This design was run with modified .lib files in place of the original ASAP7 PDK's. Gate delays, capacitances and power were changed (see the excerpt below), so these are not the results of the original ASAP7. The PDK's .lef, .gds and wire RC files are unchanged.

**config.mk**
```make
export PLATFORM = asap7
export DESIGN_NAME = scope_capture_ctrl
export DESIGN_NICKNAME = d
export VERILOG_FILES = /design/src/rtl/scope_pkg.sv /design/src/rtl/scope_trig_detect.sv /design/src/rtl/scope_capture_ctrl.sv
export SDC_FILE = /design/constraint.sdc
export NUM_CORES = 1
export LEC_CHECK = 0
export ABC_AREA = 1
export BC_NLDM_LIB_FILES = /design/modified/asap7sc7p5t_AO_RVT_FF_nldm_211120.lib /design/modified/asap7sc7p5t_INVBUF_RVT_FF_nldm_220122.lib /design/modified/asap7sc7p5t_OA_RVT_FF_nldm_211120.lib /design/modified/asap7sc7p5t_SIMPLE_RVT_FF_nldm_211120.lib /design/modified/asap7sc7p5t_SEQ_RVT_FF_nldm_220123.lib
export BUFFER_PORTS_ARGS = -buffer_cell BUFx2_ASAP7_75t_R
export CAP_MARGIN = 20
export CORE_ASPECT_RATIO = 1.75
export CORE_MARGIN = 1.2
export CORE_UTILIZATION = 60
export CORNER = BC
export DETAILED_ROUTE_END_ITERATION = 7
export GPL_TIMING_DRIVEN = 1
export PLACE_DENSITY = 0.93
export SLEW_MARGIN = 20
export SYNTH_ARGS = -nofsm -noshare
export SYNTH_HDL_FRONTEND = slang
export SYNTH_SLANG_ARGS = --single-unit
```
**constraint.sdc**
```tcl
# times in ps, capacitances in fF
create_clock -name clk -period 600 [get_ports clk]
set_input_delay 180 -clock clk [delete_from_list [all_inputs] [get_ports clk]]
set_output_delay 180 -clock clk [all_outputs]
set_load 0.5 [all_outputs]
```
**src/rtl/scope_pkg.sv**
```systemverilog
// Shared types and default constants for the scope capture controller.
package scope_pkg;

  typedef enum logic [1:0] {
    IDLE      = 2'd0,
    WAIT_TRIG = 2'd1,
    CAPTURE   = 2'd2,
    HOLD      = 2'd3
  } scope_state_t;

  localparam int DEF_SAMPLE_W = 16;
  localparam int DEF_ADDR_W   = 10;
  localparam int DEF_NSAMP    = 640;

endpackage

```
**src/rtl/scope_trig_detect.sv**
```systemverilog
// Slope trigger detector: keeps the previous sample and compares it, signed,
// against the trigger level; registers the one-cycle triggered pulse.
module scope_trig_detect
  import scope_pkg::*;
#(
  parameter int SAMPLE_W = DEF_SAMPLE_W
) (
  input  logic                       clk,
  input  logic                       resetn,
  input  logic                       clear,
  input  logic                       sample_en,
  input  logic                       force_trig,
  input  logic                       slope,
  input  logic signed [SAMPLE_W-1:0] level,
  input  logic signed [SAMPLE_W-1:0] cur,
  output logic                       hit,
  output logic                       triggered
);

  logic signed [SAMPLE_W-1:0] prev;
  logic                       prev_valid;
  logic                       rise;
  logic                       fall;

  // Edge qualification; the first sample after entry only primes prev
  always_comb begin
    rise = (prev < level) && (cur >= level);
    fall = (prev > level) && (cur <= level);
    hit  = 1'b0;
    if (sample_en) begin
      hit = force_trig || (prev_valid && (slope ? fall : rise));
    end else begin
      hit = 1'b0;
    end
  end

  // Previous-sample history and registered trigger pulse
  always_ff @(posedge clk) begin
    if (resetn) begin
      prev       <= '0;
      prev_valid <= 1'b0;
      triggered  <= 1'b0;
    end else begin
      triggered <= hit;
      if (clear) begin
        prev_valid <= 1'b0;
      end else if (sample_en) begin
        prev       <= cur;
        prev_valid <= 1'b1;
      end else begin
        prev_valid <= prev_valid;
      end
    end
  end

endmodule

```
**src/rtl/scope_capture_ctrl.sv**
```systemverilog
// Oscilloscope capture controller: trigger search, NSAMP-sample buffer fill, hold
// until the display acknowledges. Optional auto-trigger via SCOPE_AUTOTRIG_EN.
module scope_capture_ctrl
  import scope_pkg::*;
#(
  parameter int SAMPLE_W = DEF_SAMPLE_W,
  parameter int ADDR_W   = DEF_ADDR_W,
  parameter int NSAMP    = DEF_NSAMP,
  parameter int TIMEOUT  = 4096
) (
  input  logic                       clk,
  input  logic                       resetn,
  input  logic                       enable,
  input  logic                       arm,
  input  logic                       channel_sel,
  input  logic signed [SAMPLE_W-1:0] trig_level,
  input  logic                       trig_slope,
  input  logic                       s_valid,
  input  logic signed [SAMPLE_W-1:0] s_left,
  input  logic signed [SAMPLE_W-1:0] s_right,
  input  logic                       disp_ack,
  output logic                       wr_en,
  output logic [ADDR_W-1:0]          wr_addr,
  output logic [SAMPLE_W-1:0]        wr_data,
  output logic                       busy,
  output logic                       done,
  output logic                       triggered
);

  localparam logic [ADDR_W-1:0] LAST_ADDR = ADDR_W'(NSAMP - 1);

  scope_state_t               state;
  logic [ADDR_W-1:0]          addr_cnt;
  logic signed [SAMPLE_W-1:0] cur;
  logic                       sample_en;
  logic                       clear;
  logic                       hit;
  logic                       force_trig;

  assign cur       = channel_sel ? s_right : s_left;
  assign sample_en = enable && s_valid && (state == WAIT_TRIG);
  assign clear     = (!enable) || (state != WAIT_TRIG);

`ifdef SCOPE_AUTOTRIG_EN
  localparam int TO_W = $clog2(TIMEOUT + 1);
  logic [TO_W-1:0] to_cnt;

  // Counts strobes seen while searching; the TIMEOUT-th one forces a trigger
  always_ff @(posedge clk) begin
    if (resetn) begin
      to_cnt <= '0;
    end else if (clear) begin
      to_cnt <= '0;
    end else if (s_valid) begin
      to_cnt <= to_cnt + TO_W'(1);
    end else begin
      to_cnt <= to_cnt;
    end
  end

  assign force_trig = (to_cnt == TO_W'(TIMEOUT - 1));
`else
  assign force_trig = 1'b0;
`endif

  scope_trig_detect #(
    .SAMPLE_W (SAMPLE_W)
  ) u_trig (
    .clk        (clk),
    .resetn     (resetn),
    .clear      (clear),
    .sample_en  (sample_en),
    .force_trig (force_trig),
    .slope      (trig_slope),
    .level      (trig_level),
    .cur        (cur),
    .hit        (hit),
    .triggered  (triggered)
  );

  // Main FSM; write strobe and status flags are registered with the state
  always_ff @(posedge clk) begin
    if (resetn) begin
      state    <= IDLE;
      addr_cnt <= '0;
      wr_en    <= 1'b0;
      wr_addr  <= '0;
      wr_data  <= '0;
      busy     <= 1'b0;
      done     <= 1'b0;
    end else begin
      wr_en <= 1'b0;
      if (!enable) begin
        state <= IDLE;
        busy  <= 1'b0;
        done  <= 1'b0;
      end else begin
        case (state)
          IDLE: begin
            if (arm) begin
              state <= WAIT_TRIG;
              busy  <= 1'b1;
            end
          end
          WAIT_TRIG: begin
            if (hit) begin
              wr_en    <= 1'b1;
              wr_addr  <= '0;
              wr_data  <= cur;
              addr_cnt <= ADDR_W'(1);
              if (NSAMP == 1) begin
                state <= HOLD;
                busy  <= 1'b0;
                done  <= 1'b1;
              end else begin
                state <= CAPTURE;
              end
            end
          end
          CAPTURE: begin
            if (s_valid) begin
              wr_en   <= 1'b1;
              wr_addr <= addr_cnt;
              wr_data <= cur;
              // Stop at the last slot; the address never wraps
              if (addr_cnt == LAST_ADDR) begin
                state <= HOLD;
                busy  <= 1'b0;
                done  <= 1'b1;
              end else begin
                addr_cnt <= addr_cnt + ADDR_W'(1);
              end
            end
          end
          HOLD: begin
            if (disp_ack || arm) begin
              state <= WAIT_TRIG;
              busy  <= 1'b1;
              done  <= 1'b0;
            end
          end
          default: begin
            state <= IDLE;
            busy  <= 1'b0;
            done  <= 1'b0;
          end
        endcase
      end
    end
  end

endmodule

```
**asap7_excerpts/config.mk**
```make
# Excerpt of asap7/config.mk
# The design's config.mk overrides what is set with ?=.
export DONT_USE_CELLS          = *x1p*_ASAP7* *xp*_ASAP7*
export DONT_USE_CELLS          += SDF* ICG*
export PLACE_DENSITY ?= 0.60
export MIN_ROUTING_LAYER       ?= M2
export MIN_CLK_ROUTING_LAYER   ?= M4
export MAX_ROUTING_LAYER       ?= M7
```
**asap7_excerpts/tech.lef**
```lef
# Excerpt of asap7/lef/asap7_tech_1x_201209.lef
LAYER M1
  TYPE ROUTING ;
  DIRECTION VERTICAL ;
  PITCH 0.036 ;
  WIDTH 0.018 ;
END M1
LAYER M2
  TYPE ROUTING ;
  DIRECTION HORIZONTAL ;
  WIDTH 0.018 ;
  PITCH 0.045 0.036 ;
END M2
LAYER M3
  TYPE ROUTING ;
  DIRECTION VERTICAL ;
  PITCH 0.036 ;
  WIDTH 0.018 ;
END M3
LAYER M4
  TYPE ROUTING ;
  DIRECTION HORIZONTAL ;
  PITCH 0.048 ;
  WIDTH 0.024 ;
END M4
LAYER M5
  TYPE ROUTING ;
  DIRECTION VERTICAL ;
  PITCH 0.048 ;
  WIDTH 0.024 ;
END M5
LAYER M6
  TYPE ROUTING ;
  DIRECTION HORIZONTAL ;
  PITCH 0.064 ;
  WIDTH 0.032 ;
END M6
LAYER M7
  TYPE ROUTING ;
  DIRECTION VERTICAL ;
  PITCH 0.064 ;
  WIDTH 0.032 ;
  TYPE ROUTING ;
  DIRECTION VERTICAL ;
END M7
# Excerpt of asap7/lef/asap7sc7p5t_28_R_1x_220121a.lef
SITE asap7sc7p5t
  CLASS CORE ;
  SIZE 0.054 BY 0.270 ;
END asap7sc7p5t
```
**asap7_excerpts/setRC.tcl**
```tcl
# Excerpt of asap7/setRC.tcl
# kohm/um and fF/um, for estimates until the routed wires are extracted.
set_layer_rc -layer M2 -resistance 4.62311E-02 -capacitance 1.84542E-01
set_layer_rc -layer M3 -resistance 3.63251E-02 -capacitance 1.53955E-01
set_layer_rc -layer M4 -resistance 2.03083E-02 -capacitance 1.89434E-01
set_layer_rc -layer M5 -resistance 1.93005E-02 -capacitance 1.71593E-01
set_layer_rc -layer M6 -resistance 1.18619E-02 -capacitance 1.76146E-01
set_layer_rc -layer M7 -resistance 1.25311E-02 -capacitance 1.47030E-01
set_wire_rc -signal -resistance 3.23151E-02 -capacitance 1.73323E-01
set_wire_rc -clock -resistance 5.13971E-02 -capacitance 1.44549E-01
```
**asap7_excerpts/modified/cells.lib**
```liberty
/* Modified .lib (not the original ASAP7 values) */
/* An excerpt, not the whole library; the values are the modified ones that the flow read. Cells:
   for some kinds of gate, the type with the most total area after synthesis (run 1). Some cells of
   the worst setup path after layout (run 1) are included. Some of that path's arcs have their delay
   table, with only the index points near the path's slews and loads. Further tables are examples,
   with their first few index points only. Units and nominal conditions, the same in each file, are
   given once. Everything else is left out. */
/* /design/modified/asap7sc7p5t_AO_RVT_FF_nldm_211120.lib (modified) */
library (asap7sc7p5t_AO_RVT_FF_nldm_211120) {
  delay_model : table_lookup;
  capacitive_load_unit (1,ff);
  leakage_power_unit : "1pW";
  time_unit : "1ps";
  voltage_unit : "1V";
  nom_voltage : 0.77;
  lu_table_template (delay_template_7x7_x1) {
    variable_1 : input_net_transition;
    variable_2 : total_output_net_capacitance;
  }
  cell (AOI21x1_ASAP7_75t_R) {
    area : 0.11664;
    leakage_power () {
      value : 107.454;
    }
    pin (Y) {
      direction : output;
      function : "(!A1 * !B) + (!A2 * !B)";
      timing () {
        related_pin : "A1";
        timing_sense : negative_unate;
        timing_type : combinational;
        cell_fall (delay_template_7x7_x1) {
          index_1 ("5, 10, 20, 40");
          index_2 ("0.72, 1.44");
          values ( \
            "7.02843, 8.75317", \
            "8.61306, 10.3585", \
            "10.7468, 13.0785", \
            "13.437, 16.5035" \
          );
        }
      }
    }
    pin (A1) {
      direction : input;
      capacitance : 1.02903;
    }
    pin (A2) {
      direction : input;
      capacitance : 0.904509;
    }
    pin (B) {
      direction : input;
      capacitance : 1.03054;
    }
  }
}
/* /design/modified/asap7sc7p5t_INVBUF_RVT_FF_nldm_220122.lib (modified) */
library (asap7sc7p5t_INVBUF_RVT_FF_nldm_211120) {
  lu_table_template (delay_template_7x7_x1) {
    variable_1 : input_net_transition;
    variable_2 : total_output_net_capacitance;
  }
  cell (BUFx2_ASAP7_75t_R) {
    area : 0.0729;
    leakage_power () {
      value : 240.931;
    }
    pin (Y) {
      direction : output;
      function : "A";
      timing () {
        related_pin : "A";
        timing_sense : positive_unate;
        timing_type : combinational;
        cell_rise (delay_template_7x7_x1) {
          index_1 ("5, 10");
          index_2 ("23.04, 46.08, 92.16");
          values ( \
            "30.0059, 51.5846, 94.6813", \
            "31.0943, 52.6703, 95.7733" \
          );
        }
      }
    }
    pin (A) {
      direction : input;
      capacitance : 0.496256;
    }
  }
  cell (INVx1_ASAP7_75t_R) {
    area : 0.04374;
    leakage_power () {
      value : 77.3004;
    }
    pin (Y) {
      direction : output;
      function : "!A";
      timing () {
        related_pin : "A";
        timing_sense : negative_unate;
        timing_type : combinational;
        cell_rise (delay_template_7x7_x1) {
          index_1 ("10, 20");
          index_2 ("0.72, 1.44");
          values ( \
            "4.62915, 6.14069", \
            "6.08044, 8.08822" \
          );
        }
      }
    }
    pin (A) {
      direction : input;
      capacitance : 0.451253;
    }
  }
}
/* /design/modified/asap7sc7p5t_OA_RVT_FF_nldm_211120.lib (modified) */
library (asap7sc7p5t_OA_RVT_FF_nldm_211120) {
  lu_table_template (delay_template_7x7_x1) {
    variable_1 : input_net_transition;
    variable_2 : total_output_net_capacitance;
  }
  power_lut_template (power_template_7x7_x1) {
    variable_1 : input_transition_time;
    variable_2 : total_output_net_capacitance;
  }
  cell (OAI21x1_ASAP7_75t_R) {
    area : 0.11664;
    leakage_power () {
      value : 169.413;
    }
    pin (Y) {
      direction : output;
      function : "(!A1 * !A2) + (!B)";
      timing () {
        related_pin : "A2";
        timing_sense : negative_unate;
        timing_type : combinational;
        cell_rise (delay_template_7x7_x1) {
          index_1 ("10, 20, 40, 80");
          index_2 ("0.72, 1.44, 2.88");
          values ( \
            "9.06085, 11.0225, 14.8439", \
            "10.941, 13.1817, 17.3131", \
            "13.6677, 16.404, 21.1907", \
            "17.7442, 21.1336, 27.0395" \
          );
        }
      }
      internal_power () {
        related_pin : "B";
        when : "(!A1 * A2)";
        rise_power (power_template_7x7_x1) {
          index_1 ("5, 10");
          index_2 ("0.72, 1.44, 2.88");
          values ( \
            "0.224165, 0.2285, 0.234529", \
            "0.218972, 0.221588, 0.227114" \
          );
        }
      }
    }
    pin (A1) {
      direction : input;
      capacitance : 0.805486;
    }
    pin (A2) {
      direction : input;
      capacitance : 0.701298;
    }
    pin (B) {
      direction : input;
      capacitance : 0.896278;
    }
  }
}
/* /design/modified/asap7sc7p5t_SIMPLE_RVT_FF_nldm_211120.lib (modified) */
library (asap7sc7p5t_SIMPLE_RVT_FF_nldm_250407) {
  lu_table_template (delay_template_7x7) {
    variable_1 : input_net_transition;
    variable_2 : total_output_net_capacitance;
  }
  power_lut_template (power_template_7x7) {
    variable_1 : input_transition_time;
    variable_2 : total_output_net_capacitance;
  }
  cell (AND3x1_ASAP7_75t_R) {
    area : 0.08748;
    cell_leakage_power : 105.751;
    leakage_power () {
      value : 105.751;
    }
    pin (Y) {
      direction : output;
      function : "(A * B * C)";
      timing () {
        related_pin : "A";
        timing_sense : positive_unate;
        timing_type : combinational;
        cell_rise (delay_template_7x7) {
          index_1 ("5, 10");
          index_2 ("0.72, 1.44");
          values ( \
            "15.8741, 18.454", \
            "17.1396, 19.7052" \
          );
        }
      }
    }
    pin (A) {
      direction : input;
      capacitance : 0.542257;
    }
    pin (B) {
      direction : input;
      capacitance : 0.508331;
    }
    pin (C) {
      direction : input;
      capacitance : 0.535696;
    }
  }
  cell (MAJx2_ASAP7_75t_R) {
    area : 0.13122;
    cell_leakage_power : 377.292;
    leakage_power () {
      value : 377.292;
    }
    pin (Y) {
      direction : output;
      function : "(A * B) + (A * C) + (B * C)";
      timing () {
        related_pin : "A";
        timing_sense : positive_unate;
        timing_type : combinational;
        cell_rise (delay_template_7x7) {
          index_1 ("5, 10");
          index_2 ("1.44, 2.88");
          values ( \
            "20.9322, 24.1708", \
            "22.7515, 25.985" \
          );
        }
      }
    }
    pin (A) {
      direction : input;
      capacitance : 0.44226;
    }
    pin (B) {
      direction : input;
      capacitance : 0.837969;
    }
    pin (C) {
      direction : input;
      capacitance : 0.72163;
    }
  }
  cell (NAND2x1_ASAP7_75t_R) {
    area : 0.08748;
    cell_leakage_power : 143.125;
    leakage_power () {
      value : 143.125;
    }
    pin (Y) {
      direction : output;
      function : "(!A) + (!B)";
      timing () {
        related_pin : "B";
        timing_sense : negative_unate;
        timing_type : combinational;
        cell_fall (delay_template_7x7) {
          index_1 ("5, 10, 20");
          index_2 ("1.44, 2.88, 5.76, 11.52");
          values ( \
            "6.27916, 9.08845, 14.6309, 25.6443", \
            "7.64451, 10.5131, 16.0692, 27.1173", \
            "9.46074, 13.1326, 18.9765, 30.0296" \
          );
        }
      }
    }
    pin (A) {
      direction : input;
      capacitance : 1.06819;
    }
    pin (B) {
      direction : input;
      capacitance : 1.06974;
    }
  }
  cell (NAND2x2_ASAP7_75t_R) {
    area : 0.1458;
    pin (Y) {
      direction : output;
      function : "(!A) + (!B)";
      timing () {
        related_pin : "B";
        timing_sense : negative_unate;
        timing_type : combinational;
        cell_rise (delay_template_7x7) {
          index_1 ("10, 20");
          index_2 ("1.44, 2.88, 5.76");
          values ( \
            "7.52682, 9.5398, 13.3489", \
            "9.66178, 12.3166, 16.5471" \
          );
        }
      }
    }
    pin (A) {
      direction : input;
      capacitance : 2.0781;
    }
    pin (B) {
      direction : input;
      capacitance : 2.19954;
    }
  }
  cell (NOR2x1_ASAP7_75t_R) {
    area : 0.08748;
    cell_leakage_power : 124.774;
    leakage_power () {
      value : 124.774;
    }
    pin (Y) {
      direction : output;
      function : "(!A * !B)";
      timing () {
        related_pin : "A";
        timing_sense : negative_unate;
        timing_type : combinational;
        cell_fall (delay_template_7x7) {
          index_1 ("10, 20, 40, 80, 160");
          index_2 ("0.72, 1.44, 2.88");
          values ( \
            "9.83052, 11.9209, 15.9391", \
            "12.4915, 15.1412, 19.5853", \
            "16.0795, 19.5665, 25.3421", \
            "20.9518, 25.4316, 33.0569", \
            "27.6516, 33.44, 43.3276" \
          );
        }
      }
      internal_power () {
        related_pin : "B";
        rise_power (power_template_7x7) {
          index_1 ("5, 10, 20");
          index_2 ("0.72, 1.44, 2.88");
          values ( \
            "0.390461, 0.399484, 0.406742", \
            "0.380428, 0.387911, 0.397773", \
            "0.378655, 0.382452, 0.388741" \
          );
        }
      }
    }
    pin (A) {
      direction : input;
      capacitance : 0.795291;
    }
    pin (B) {
      direction : input;
      capacitance : 0.806059;
    }
  }
  cell (OR2x2_ASAP7_75t_R) {
    area : 0.08748;
    cell_leakage_power : 217.87;
    leakage_power () {
      value : 217.87;
    }
    pin (Y) {
      direction : output;
      function : "(A) + (B)";
      timing () {
        related_pin : "A";
        timing_sense : positive_unate;
        timing_type : combinational;
        cell_rise (delay_template_7x7) {
          index_1 ("5, 10, 20");
          index_2 ("1.44, 2.88, 5.76");
          values ( \
            "13.8552, 16.1398, 20.1674", \
            "15.3691, 17.6478, 21.6828", \
            "18.2223, 20.5009, 24.5253" \
          );
        }
      }
    }
    pin (A) {
      direction : input;
      capacitance : 0.533931;
    }
    pin (B) {
      direction : input;
      capacitance : 0.531999;
    }
  }
  cell (XOR2x2_ASAP7_75t_R) {
    area : 0.16038;
    cell_leakage_power : 370.642;
    leakage_power () {
      value : 370.642;
    }
    pin (Y) {
      direction : output;
      function : "(A * !B) + (!A * B)";
      timing () {
        related_pin : "A";
        timing_sense : non_unate;
        timing_type : combinational;
        cell_rise (delay_template_7x7) {
          index_1 ("5, 10");
          index_2 ("1.44, 2.88");
          values ( \
            "25.818, 28.7075", \
            "27.458, 30.3521" \
          );
        }
      }
    }
    pin (A) {
      direction : input;
      capacitance : 0.796661;
    }
    pin (B) {
      direction : input;
      capacitance : 0.865392;
    }
  }
}
/* /design/modified/asap7sc7p5t_SEQ_RVT_FF_nldm_220123.lib (modified) */
library (asap7sc7p5t_SEQ_RVT_FF_nldm_220123) {
  lu_table_template (delay_template_7x7) {
    variable_1 : input_net_transition;
    variable_2 : total_output_net_capacitance;
  }
  power_lut_template (passive_power_template_7x1) {
    variable_1 : input_transition_time;
  }
  cell (DFFHQNx1_ASAP7_75t_R) {
    area : 0.2916;
    leakage_power () {
      value : 198.921;
    }
    pin (QN) {
      direction : output;
      function : "IQN";
      timing () {
        related_pin : "CLK";
        timing_sense : non_unate;
        timing_type : rising_edge;
        cell_rise (delay_template_7x7) {
          index_1 ("5, 10, 20");
          index_2 ("0.72, 1.44");
          values ( \
            "23.2909, 25.5895", \
            "24.3762, 26.6473", \
            "26.1453, 28.4452" \
          );
        }
      }
    }
    pin (CLK) {
      direction : input;
      capacitance : 0.360187;
      internal_power () {
        when : "(!D * !QN)";
        fall_power (passive_power_template_7x1) {
          index_1 ("5, 10, 20");
          values ( \
            "0.620447, 0.615439, 0.610982" \
          );
        }
      }
    }
    pin (D) {
      direction : input;
      capacitance : 0.428731;
    }
    ff (IQN,IQNN) {
      clocked_on : "CLK";
      next_state : "!D";
    }
  }
}
```
Results with the modified .lib:
### Word-level counts from Yosys, hierarchy flattened

Index checks and enable logic that the tools add are counted.

| storage, ports and cells | value |
|---|---|
| flip-flop bits (word level) | 59 |
| output and inout port bits | 30 |
| logic and storage cells | 79 |

| operators by class | value |
|---|---|
| add/subtract/negate cells | 1 |
| magnitude comparators | 4 |
| equal/unequal tests | 11 |
| muxes and demuxes | 31 |
| bitwise gates (word level) | 2 |
| reduce and logical (&&, ||, !) cells | 20 |

Operators with widths:

| operator | number |
|---|---|
| 10-bit 2-to-1 mux | 5 |
| 16-bit 2-to-1 mux | 3 |
| 10-bit case mux with 2 select lines | 2 |
| 16-bit case mux with 2 select lines | 1 |
| 16-bit >= comparator | 1 |
| 16-bit > comparator | 1 |
| 16-bit <= comparator | 1 |
| 16-bit less-than comparator | 1 |
| 5-bit AND reduction | 3 |
| 1-bit 2-to-1 mux | 11 |
| 10-bit by 1-bit adder with 10-bit output (second input constant) | 1 |
| 10-bit == test (second input constant) | 1 |
| 2-bit 2-to-1 mux | 5 |
| 2-bit inequality test (second input constant) | 5 |
| 2-bit case mux with 4 select lines | 1 |
| 4-bit AND reduction | 2 |
| 1-bit logical AND | 5 |
| 2-bit == test (second input constant) | 2 |
| 2-bit by 1-bit inequality test with 1-bit output (second input constant) | 2 |
| 1-bit case mux with 2 select lines | 2 |
| 2-bit nonzero test | 2 |
| 2-bit OR reduction | 2 |
| 1-bit case mux with 3 select lines | 1 |
| 3-bit nonzero test | 1 |
| 6 further kinds | 8 |

### Longest topological paths before layout

Gate-level depths: netlist (run 1).

| logic depth | value |
|---|---|
| word-level depth | 8 |
| mapped depth | 20 |

### By module

A second synthesis (run 1) with hierarchy kept.

| unflattened totals | value |
|---|---|
| cell total of the unflattened synthesis | 631 |
| area total of the unflattened synthesis | 69.284 um2 |

Modules (own cells, without submodules):

| module | times used | cells each | area each (um2) | seq. area each (um2) |
|---|---|---|---|---|
| scope_capture_ctrl | 1 | 359 | 40.766 | 11.956 |
| scope_trig_detect | 1 | 272 | 28.518 | 5.249 |

### Least setup slack after synthesis (run 1)

Ideal clock, no wire load.

| timing path | value |
|---|---|
| kind | input to register |
| from | in channel_sel |
| to | reg wr_data[10] |
| library setup time | 10.6 ps |
| data arrival time | 383.8 ps |
| slack | 205.6 ps |
| stages on the path | 17 |
| buffers on the path | 3 |
| cell sequence | BUFx6f > BUFx12f > NOR2x2 > OAI21x1 > NAND2x2 > NAND2x2 > NOR2x2 > NAND2x1 > AOI21x1 > OAI21x1 > OAI21x1 > INVx1 > OAI21x1 > AOI21x1 > BUFx6f > NOR2x2 > NOR2x2 |

| between the ends | value |
|---|---|
| cells in the longest elaborated chain, start to end | 8 |
| elaborated cells on any way between the ends | 13 |
| classes of those cells | order compare: 2; eq/ne: 1; mux: 6; reduce/logical: 4 |

Ends and longest elaborated chain:

| element | RTL line | text |
|---|---|---|
| start: declaration | scope_capture_ctrl.sv:15 | `input logic channel_sel,` |
| 16-bit 2-to-1 mux * | scope_capture_ctrl.sv:40 | `assign cur = channel_sel ? s_right : s_left;` |
| 16-bit >= comparator or 16-bit <= comparator (tied branches) | scope_trig_detect.sv:27, scope_trig_detect.sv:28 |  |
| 1-bit logical AND, on equally long branches | scope_trig_detect.sv:27, scope_trig_detect.sv:28 |  |
| 1-bit 2-to-1 mux | scope_trig_detect.sv:31 | `hit = force_trig \|\| (prev_valid && (slope ? fall : rise));` |
| 1-bit logical AND | scope_trig_detect.sv:31 |  |
| 1-bit 2-to-1 mux | scope_trig_detect.sv:30 | `if (sample_en) begin` |
| 2-bit by 1-bit inequality test with 1-bit output (no source line) | -- |  |
| 4-bit AND reduction (no source line) | -- |  |
| end signal: assignment | scope_capture_ctrl.sv:109 | `wr_data <= cur;` |
| end signal: assignment | scope_capture_ctrl.sv:124 | `wr_data <= cur;` |
| end: declaration | scope_capture_ctrl.sv:24 | `output logic [SAMPLE_W-1:0] wr_data,` |

Mark *: on every way between the ends. The rest lies on a longest branch, timed or not. The select of a mux whose other input is x is not followed.
A chain may end at the register's enable or synchronous reset.

### Worst setup path after layout (run 1)

| timing path | value |
|---|---|
| from | in channel_sel |
| to | reg wr_data[14] |

The elaborated chain is that of the path after synthesis.

### Use of the excerpt's cells after synthesis (run 1)

Instances and area:

| library cell | number | area (um2) |
|---|---|---|
| DFFHQNx1 | 59 | 17.204 |
| OAI21x1 | 85 | 9.914 |
| NOR2x1 | 99 | 8.661 |
| NAND2x1 | 81 | 7.086 |
| INVx1 | 123 | 5.380 |
| AOI21x1 | 38 | 4.432 |
| AND3x1 | 20 | 1.750 |
| BUFx2 | 21 | 1.531 |
| XOR2x2 | 9 | 1.443 |
| NAND2x2 | 7 | 1.021 |
| OR2x2 | 6 | 0.525 |
| MAJx2 | 2 | 0.262 |
| types not in the excerpt (18) | 116 | 13.778 |
| all cells | 666 | 72.987 |

### Slew, load and delay along the final worst setup path (run 1)

Loads are pin plus wire capacitance. Wire resistance can move a delay away from a plain table lookup.

| launch | value |
|---|---|
| kind | input to register |
| arrival at the input port | 180.0 ps |

Arc by arc:

| library cell | timing arc | edge in and out | wire delay to the input (ps) | input slew (ps) | output load (fF) | arc delay (ps) | output arrival (ps) |
|---|---|---|---|---|---|---|---|
| BUFx2 | A -> Y | rise -> rise | 0.0 | 0.1 | 48.87 | 42.7 | 222.7 |
| NOR2x1 | A -> Y | rise -> fall | 21.9 | 132.9 | 2.37 | 36.6 | 281.1 |
| OAI21x1 | A2 -> Y | fall -> rise | 0.2 | 43.8 | 1.36 | 16.5 | 297.9 |
| NAND2x1 | B -> Y | rise -> fall | 0.1 | 19.8 | 3.11 | 13.4 | 311.4 |
| NAND2x2 | B -> Y | fall -> rise | 0.5 | 18.6 | 1.78 | 9.9 | 321.8 |
| NOR2x1 | A -> Y | rise -> fall | 0.1 | 11.6 | 1.25 | 11.8 | 333.7 |
| NAND2x1 | B -> Y | fall -> rise | 0.2 | 13.2 | 1.10 | 9.2 | 343.1 |
| AOI21x1 | A1 -> Y | rise -> fall | 0.1 | 12.6 | 0.76 | 9.3 | 352.4 |
| OAI21x1 | A2 -> Y | fall -> rise | 0.1 | 10.7 | 1.78 | 12.0 | 364.5 |
| OAI21x1 | A2 -> Y | rise -> fall | 0.1 | 16.8 | 1.65 | 10.4 | 375.0 |
| INVx1 | A -> Y | fall -> rise | 0.1 | 13.6 | 0.79 | 5.3 | 380.4 |
| OAI21x1 | A2 -> Y | rise -> fall | 0.1 | 6.1 | 5.29 | 15.9 | 396.3 |
| AOI21x1 | A2 -> Y | fall -> rise | 0.3 | 33.3 | 9.50 | 40.8 | 437.4 |
| BUFx3 | A -> Y | rise -> rise | 0.2 | 70.8 | 26.69 | 30.0 | 467.7 |
| NOR2x2 | B -> Y | rise -> fall | 6.6 | 48.2 | 1.58 | 14.1 | 488.5 |
| NOR2x2 | A -> Y | fall -> rise | 0.1 | 16.2 | 0.61 | 8.9 | 497.5 |

| end of the path | value |
|---|---|
| data arrival time | 497.5 ps |
| data required time | 622.1 ps |
| slack | 124.5 ps |

Results with the modified .lib:
==> reports/qor.yml, run 1 <==
drt:
  drt-total-wl_um: 1360
  drtAntennaViolNets: 0
  drtPass1Iterations: 4
  vias: 5190
  wl_per_cell_um: 1.60
  avgViaCountPerCell: 6.13
  drt_iter0_markers: 89
  drc: 0
synth:
  syn-mean-instance-area_um2: 0.110
  ys_types: 30
  synth-xor-area-share_pct: 2.42
  synth_area_um2: 73.0
  ys_seq_area_share_pct: 23.6
  yosys.area_share.simple_pct: 37.0
  yosysTopAreaCell: "DFFHQNx1"
  synthCells: 666
  yosys.area_share.adder_pct: 0.360
  yosys.area.top_type_share_pct: 23.6
  ys_top_cells_by_area: "DFFHQNx1, OAI21x1, NOR2x1"
  ys_warn_count: 1
  syn_nets: 722
  synth_comb_area_leader: "simple AND/OR/NAND/NOR gates"
  ys_ff_latch: 59
  synth-compound-area-share_pct: 24.5
clocking:
  cts_resized: 0
  cts_setup_buffers: 0
  clk_latency_ps: 30
  cts_tree: "built"
  root_buffer: "BUFx4"
  cts_hold_buf: 0
  clk_path_buf_depth: 2
  clk_pin_slew_worst_paths_ps: 9
  clock-sinks: 59
  cts-htree-levels: 3
  cts_buffers: 9
floorplanning:
  dieArea_um2: 182
  start_util_pct: 61.7
  num_rows: 53
  fp.dieH_um: 17.0
  die_x_um: 10.7
  core-area_um2: 118
  io_pins: 86
global_routing:
  gr-usage-all-layers_pct: 9.59
  grt_overflow: 0
  grt_pass1_wl_um: 2290
  grt_pass1_vias: 5350
  grt_max_degree: 43
sta:
  finalSetupTns_ps: 0
  timing.final.crit_share_pct: 79.2
  max_slew_margin_pct: 57.9
  finalHoldViolCount: 0
  setup_viol: 0
  worst_pin_slew_ps: 135
  post-route-min-period_ps: 475
  clock.fmax_ghz: 2.10
  slew_viol_final: 0
  fin_skew_ps: 1.81
  rsz0062_at_grt: "false"
critical_path:
  cp_top_family: "compound AO/OA/AOI/OAI gates"
  critPathLaunchType: "input pin"
  cp_common_cell: "OAI21x1"
  critPathCaptureType: "register"
  cp_max_fo: 42
  cp_num_buf_inv: 3
  critical_path_depth: 16
  critPathMaxStageDelay_ps: 43
  crit_type: "input pin to register"
  path_cells: "BUFx2 > NOR2x1 > OAI21x1 > NAND2x1 > NAND2x2 > NOR2x1 > NAND2x1 > AOI21x1 > OAI21x1 > OAI21x1 > INVx1 > OAI21x1 > AOI21x1 > BUFx3 > NOR2x2 > NOR2x2"
  crit_arrival_ps: 498
  worstPathRequired_ps: 622
  critPathSlowestCell: "BUFx2"
  r2r_cells: 10
power_and_ir_drop:
  peakVddDrop_uv: 1040
  powerDensity_nw_per_um2: 3990
  p_leak_nw: 99.7
finish:
  final_nets: 792
  final_core_util_pct: 69.1
  layout-drive-gt1-share_pct: 27.0
  stdcell_area_um2: 81.7
  areaGrowthSynthToFinish_pct: 11.9
  n_antenna_cell: 0
place:
  placed_cell_area_um2: 80.0
  io_buffer_count: 85
  dpl.hpwl_um: 1170
  routabilityCongestion: 0.591
run_status:
  outcome: "finished, final reports clean"
hold_path:
  hold_depth: 1
  hold_class: "register to register"
job:
  max_cap_violations: 0
## per-stage QoR
stage                     power, mW  std cells  setup slack [ps]  hold slack, ps
final                         0.326        847               125            28.8
after global routing          0.340        847               115            29.6
after detailed placement      0.250        831              98.8            28.4
after floorplan               0.229        666               206            27.4
after global placement        0.248        830               106            28.2
after CTS                     0.328        847               133            28.6
## power by group
part / total, mW / switching, mW / internal [mW]
registers: 0.144 / 0.00511 / 0.139
clock network: 0.0795 / 0.0455 / 0.0340
logic: 0.103 / 0.0697 / 0.0327
total: 0.326 / 0.120 / 0.206
## registers in the layout, indices dropped and copies added (netlist names), 2 cells and up
register,cells
u_trig.prev,16
addr_cnt,10
wr_addr,10
state,2
wr_data,16
## logic make-up after synthesis
group	count (synthesis)
simple gates	271
buf+inv	164
compound gates	159
flops	59
xor+xnor	11
fa+ha+maj	2
## cell usage in the layout, fill, tap and decap left out, types with 11 or more instances in the layout
cell / netlist / final
INVx1: 123 / 123
NOR2x1: 99 / 99
OAI21x1: 85 / 85
BUFx2: 21 / 85
NAND2x1: 81 / 81
DFFHQNx1: 59 / 59
NOR2x2: 39 / 39
AOI21x1: 38 / 38
AO21x1: 21 / 21
AND3x1: 20 / 20
INVx2: 11 / 11
## synth_stat cells
master    number
AND2x2         5
AND3x1        20
AND4x1         3
AO21x1        21
AOI211x1       1
AOI21x1       38
BUFx12f        1
BUFx2         21
BUFx3          1
BUFx4f         1
BUFx6f         5
DFFHQNx1      59
INVx1        123
INVx2         11
INVx4          1
MAJx2          2
NAND2x1       81
NAND2x2        7
NAND3x1        6
NOR2x1        99
NOR2x2        39
NOR3x1         2
OA211x2        7
OA21x2         7
OAI21x1       85
OR2x2          6
OR3x1          2
OR4x1          1
XNOR2x2        2
XOR2x2         9
## final timing paths
check / startpoint / to / slack [ps]
max: channel_sel / wr_data[14] / 125
min: u_trig.prev[6] / u_trig.prev[6] / 29
max reg2reg: state[1] / wr_data[14] / 280
min reg2reg: u_trig.prev[6] / u_trig.prev[6] / 29
## area by class of cell
class                   instances  area [µm²]
fillers                       579        36.5
inverters                     135        6.11
well taps                     106        3.09
clock inverters                 5       0.423
multi-input cells             443        46.9
repair buffers                 88        6.69
clock buffers                  11        1.24
flip-flops and latches         59        17.2
## metal layers
metal / up-vias / track usage, % / wire length [µm]
M7: - / 0 / 0
M6: 0 / 0 / 0
M5: 0 / 3.31 / 69
M4: 66 / 2.28 / 89
M3: 214 / 23.3 / 796
M2: 2726 / 16.8 / 403
M1: 2184 / - / -
No activity file was read; power rests on OpenSTA's default activity.
==> run 2: changes to the inputs <==
Settings changed: CORE_UTILIZATION 60 to 53, PLACE_DENSITY 0.93 to 0.87.
Clock period 600 ps to 400 ps, I/O delays scaled along.
Results with the modified .lib:
==> run 2 against run 1 <==
Clock skew rose by 0.27 ps. Via count rose by 0.12%. Worst setup slack got worse by 70 ps. Worst hold slack barely moved. Critical path type unchanged. Sequential power rose by 51%.
==> reports/qor.yml, run 2 (synthesized netlist as in run 1, its figures left out) <==
sta:
  slew_viol_final: 0  # unchanged
  post-route-min-period_ps: 346
  fin_skew_ps: 2.08  # +0.272 ps
  whs_ps: 28.8  # +0.0377 ps
  clock.fmax_ghz: 2.89
  worst_pin_slew_ps: 133  # -1.90 ps
  fin_ws_ps: 54.5  # -70.1 ps
  finalHoldViolCount: 0  # unchanged
  max_slew_margin_pct: 58.4  # +0.59 points
  finalSetupTns_ps: 0  # unchanged
  setup_viol: 0  # unchanged
  rsz0062_at_grt: "false"
  timing.final.crit_share_pct: 86.4
power_and_ir_drop:
  power_mw: 0.549  # +68%
  p_leak_nw: 104  # +4.5%
  powerDensity_nw_per_um2: 6600  # +65%
  peakVddDrop_uv: 2310  # +120%
place:
  routabilityCongestion: 0.587  # -0.69%
  dpl.hpwl_um: 1190  # +1.7%
  placed_cell_area_um2: 80.6  # +0.73%
  pre_cts_slack_ps: 25.7  # -73.1 ps
  placed_cells: 843  # +1.4%
  io_buffer_count: 85  # unchanged
finish:
  layout.cells.non_filler: 858  # +1.3%
  final_core_util_pct: 62.5  # -6.6 points
  final_nets: 798  # +0.76%
  areaGrowthSynthToFinish_pct: 14.0
  regArea_um2: 17.2  # unchanged
  layout-drive-gt1-share_pct: 27.3  # +0.36 points
  n_fill_cell: 681  # +18%
  stdcell_area_um2: 83.2  # +1.8%
  multi_input_area_um2: 46.9  # unchanged
  final_cell_mix: "INVx1, NOR2x1, OAI21x1, BUFx2, NAND2x1"
  final_common_cell: "INVx1"
  n_antenna_cell: 0  # unchanged
  reg_top3: "u_trig.prev (16), wr_data (16)"
clocking:
  cts_tree: "built"
  clk_path_buf_depth: 2  # unchanged
  root_buffer: "BUFx4"
  cts-htree-levels: 3  # unchanged
  cts_setup_buffers: 0  # unchanged
  cts_hold_buf: 0  # unchanged
  clock-sinks: 59  # unchanged
  clk_pin_slew_worst_paths_ps: 6  # -4 ps
  cts_buffers: 9  # unchanged
  cts_resized: 0  # unchanged
  clk_latency_ps: 31  # about the same
run_status:
  outcome: "finished, final reports clean"
floorplanning:
  core-area_um2: 133  # +13%
  io_pins: 86  # unchanged
  die_x_um: 11.3  # +5.0%
  start_util_pct: 54.8  # -6.9 points
  num_rows: 56  # +5.7%
  fp.dieH_um: 17.9  # +5.5%
  dieArea_um2: 202  # +11%
critical_path:
  crit_type: "input pin to register"
  cp_top_family: "compound AO/OA/AOI/OAI gates"
  critPathLaunchType: "input pin"
  worstPathRequired_ps: 421  # -201 ps
  cp_max_fo: 19  # -55%
  path_cells: "BUFx2 > BUFx6f > NOR2x1 > OAI21x1 > NAND2x1 > NAND2x2 > NOR2x1 > NAND2x1 > AOI21x1 > OAI21x1 > OAI21x1 > INVx1 > OAI21x1 > AOI21x1 > BUFx6f > NOR2x2 > NOR2x2"
  critPathMaxStageDelay_ps: 33  # -9 ps
  cp_common_cell: "OAI21x1"
  cp_num_buf_inv: 4  # +1
  critPathCaptureType: "register"
  crit_arrival_ps: 367  # -131 ps
  critPathSlowestCell: "AOI21x1"
global_routing:
  use_m2_pct: 15.6  # -1.2 points
  grt_max_degree: 32  # -26%
  gr-usage-all-layers_pct: 8.87  # -0.72 points
  globalRoutem3Util_pct: 21.4  # -2.0 points
  gr-usage-m4_pct: 1.60  # -0.68 points
  gr-max-usage-layer: "M3"
  grt_pass1_vias: 5451  # +1.9%
  grt_overflow: 0  # unchanged
  grt_pass1_wl_um: 2360  # +3.0%
drt:
  vias: 5196  # +0.12%
  drc: 0  # unchanged
  drt-total-wl_um: 1410  # +3.8%
  drt_iter0_markers: 118  # +33%
  avgViaCountPerCell: 6.06  # -1.2%
  drtAntennaViolNets: 0  # unchanged
  wl_per_cell_um: 1.64  # +2.5%
  drtPass1Iterations: 4  # unchanged
job:
  max_cap_violations: 0  # unchanged
hold_path:
  hold_class: "register to register"
[run 2: cell types whose count changed in the layout (fill, tap and decap cells not counted), sizes merged]
cell | previous run | this run
BUF | 99 | 107
INV | 140 | 137
[run 2: layout make-up]
cell class / count / share of cell area (%)
Clock inverter: 2 / 0.140
Tap cell: 112 / 3.93
Inverter: 135 / 7.34
Timing Repair Buffer: 94 / 8.54
Clock buffer: 13 / 2.93
Multi-Input combinational cell: 443 / 56.4
Sequential cell: 59 / 20.7
[run 2: report_power, final]
part	internal (mW)	total [mW]	leakage (nW)	switching, mW
registers	0.211	0.218	12.8	0.00757
logic	0.0494	0.155	85.1	0.105
clock network	0.105	0.175	6.39	0.0700
[run 2: final timing paths]
| kind | slack (ps) | cells past startpoint | startpoint | endpoint |
|---|---|---|---|---|
| hold reg to reg | 29 | 1 | u_trig.prev[6] | u_trig.prev[6] |
| hold / removal | 29 | 1 | u_trig.prev[6] | u_trig.prev[6] |
| setup / recovery | 54 | 17 | channel_sel | wr_data[11] |
| setup reg to reg | 148 | 12 | addr_cnt[0] | addr_cnt[8] |
[run 2: metal layers]
metal | part of all wire [%] | routed length, µm | up-vias
M1 | - | - | 2195
M2 | 30 | 429 | 2722
M3 | 58 | 816 | 210
M4 | 6.0 | 84 | 69
M5 | 5.7 | 80 | 0
M6 | 0 | 0 | 0
M7 | 0 | 0 | -
==> run 3: changes to the inputs <==
Settings changed: CORE_UTILIZATION 53 to 60, PLACE_DENSITY 0.87 to 0.93.
Clock period 400 ps to 399 ps, I/O delays scaled along.
Results with the modified .lib:
==> run 3 against run 2 <==
Sequential power is essentially flat. First-iteration DRC count shrank 31%. Cell count shrank 0.70%. Non-clock buffer count shrank 1. Die area shrank 9.7%. Sequential share of layout area grew 0.31 points. Design area shrank 1.5%. Wire length shrank 1.7%. Worst hold slack gained 0.25 ps. Total power shrank 10%. Core utilization grew 6.8 points. Worst setup slack lost 3.0 ps.
==> reports/qor.yml, run 3 (synthesized netlist as in run 1, its figures left out) <==
power_and_ir_drop:
  sw_frac_of_total_pct: 36.4  # +3.1 points
  powerDensity_nw_per_um2: 6030  # -8.7%
  power_mw: 0.494  # -10%
  intPower_mw: 0.314  # -14%
  p_comb_share_pct: 31.4  # +3.2 points
  pwr-share-clk_pct: 24.7  # -7.2 points
  p_leak_nw: 101  # -3.5%
  power_frac_seq_pct: 44.0  # +4.2 points
  p_sw_mw: 0.180  # -1.7%
  peakVddDrop_uv: 1860  # -20%
sta:
  fin_skew_ps: 1.95  # -0.129 ps
  clock.fmax_ghz: 2.88
  worst_pin_slew_ps: 140  # +6.82 ps
  finalSetupTns_ps: 0  # unchanged
  finalHoldViolCount: 0  # unchanged
  max_slew_margin_pct: 56.3  # -2.1 points
  setup_viol: 0  # unchanged
  post-route-min-period_ps: 348
  slew_viol_final: 0  # unchanged
  rsz0062_at_grt: "false"
  timing.final.crit_share_pct: 87.1
global_routing:
  grt_max_degree: 34  # +6.3%
  grt_pass1_wl_um: 2290  # -3.0%
  grt_pass1_vias: 5386  # -1.2%
  grt_overflow: 0  # unchanged
  gr-usage-all-layers_pct: 9.58  # +0.71 points
floorplanning:
  core-area_um2: 118  # -11%
  die_x_um: 10.7  # -4.7%
  io_pins: 86  # unchanged
  fp.dieH_um: 17.0  # -5.2%
  dieArea_um2: 182  # -9.7%
  num_rows: 53  # -5.4%
  start_util_pct: 61.7  # +6.9 points
clocking:
  cts_buffers: 9  # unchanged
  clock-sinks: 59  # unchanged
  cts-htree-levels: 3  # unchanged
  cts_hold_buf: 0  # unchanged
  clk_path_buf_depth: 2  # unchanged
  clk_latency_ps: 30  # about the same
  root_buffer: "BUFx4"
  cts_resized: 0  # unchanged
  cts_setup_buffers: 0  # unchanged
  cts_tree: "built"
  clk_pin_slew_worst_paths_ps: 10  # +4 ps
critical_path:
  critPathCaptureType: "register"
  r2r_slack_ps: 150  # +3 ps
  timing.rr.end: "addr_cnt[8]"
  r2r_cells: 12  # unchanged
  crit_arrival_ps: 369  # +3 ps
  critPathLaunchType: "input pin"
  crit_type: "input pin to register"
  r2r-start: "addr_cnt[0]"
  cp_max_fo: 22  # +3
  worstPathRequired_ps: 421  # about the same
finish:
  final_cell_mix: "INVx1, NOR2x1, OAI21x1, BUFx2, NAND2x1"
  areaGrowthSynthToFinish_pct: 12.3
  reg_top3: "u_trig.prev (16), wr_data (16)"
  layout-drive-gt1-share_pct: 27.3  # unchanged
  final_nets: 797  # -0.13%
  n_antenna_cell: 0  # unchanged
  final_common_cell: "INVx1"
drt:
  vias: 5225  # +0.56%
  drc: 0  # unchanged
  drtPass1Iterations: 4  # unchanged
  drt-total-wl_um: 1390  # -1.7%
  avgViaCountPerCell: 6.13  # +1.3%
  drtAntennaViolNets: 0  # unchanged
  wl_per_cell_um: 1.63  # -1.0%
  drt_iter0_markers: 82  # -31%
place:
  io_buffer_count: 85  # unchanged
  routabilityCongestion: 0.584  # -0.58%
  dpl.hpwl_um: 1180  # -0.53%
hold_path:
  min_to: "u_trig.prev[5]"
  hp-start: "u_trig.prev[5]"
  hold_class: "register to register"
  hold_depth: 1  # unchanged
run_status:
  outcome: "finished, final reports clean"
job:
  max_cap_violations: 0  # unchanged
[run 3: changes by cell type in the layout (fill, tap and decap cells not counted)]
cell    change
BUFx10      -8
BUFx4       +8
BUFx6f      +1
BUFx8       -3
INVx3       +2
[run 3: through the flow]
step	cells	setup slack (ps)	cell area, µm²	utilization, %	hold slack [ps]
after floorplan	666	64.9	73.0	-	27.4
after global placement	836	30.2	80.3	67.9	28.3
after detailed placement	836	23.7	80.3	67.9	29.1
after CTS	852	55.5	82.0	69.3	29.3
after global routing	852	42.0	82.0	69.3	30.0
final	852	51.5	82.0	69.3	29.1
[run 3: worst max path at each step]
stage / from / slack (ps) / endpoint
floorplan: channel_sel / 65 / wr_data[10]
global placement: channel_sel / 30 / wr_addr[4]
CTS: channel_sel / 56 / state[0]
detailed placement: channel_sel / 24 / wr_addr[1]
finish: channel_sel / 51 / addr_cnt[8]
global route: channel_sel / 42 / wr_addr[1]
[run 3: critical path, stage by stage]
cell	delay, ps
BUFx2	20
BUFx6f	16
NOR2x2	17
OAI21x1	16
NAND2x2	11
NAND2x2	11
NOR2x1	11
NAND2x1	10
AOI21x1	10
OAI21x1	12
OAI21x1	11
INVx1	6
OAI21x1	16
NAND2x1	42
AOI21x1	16
NOR2x1	11
[run 3: power groups by stage]
stage,Sequential [mW],Clock (mW),Combinational [mW]
detailed placement,0.222,0,0.155
finish,0.217,0.122,0.155
global route,0.218,0.130,0.164
CTS,0.217,0.123,0.155
global placement,0.222,0,0.151
floorplan,0.220,0,0.123
[run 3: routing by layer]
metal  vias up  routed length [µm]  global-route usage, %
M5           0                  56                   2.74
M7           -                   0                      0
M6           0                   0                      0
M4          69                 108                   2.10
M2        2722                 404                   16.6
M3         240                 818                   24.0
M1        2194                   -                      -
[run 3: final cells by class]
| type | instances | area (µm²) |
|---|---|---|
| well taps | 106 | 3.09 |
| repair buffers | 93 | 6.95 |
| flip-flops and latches | 59 | 17.2 |
| clock buffers | 12 | 1.39 |
| inverters | 135 | 6.11 |
| fillers | 597 | 36.3 |
| clock inverters | 4 | 0.262 |
| multi-input cells | 443 | 46.9 |
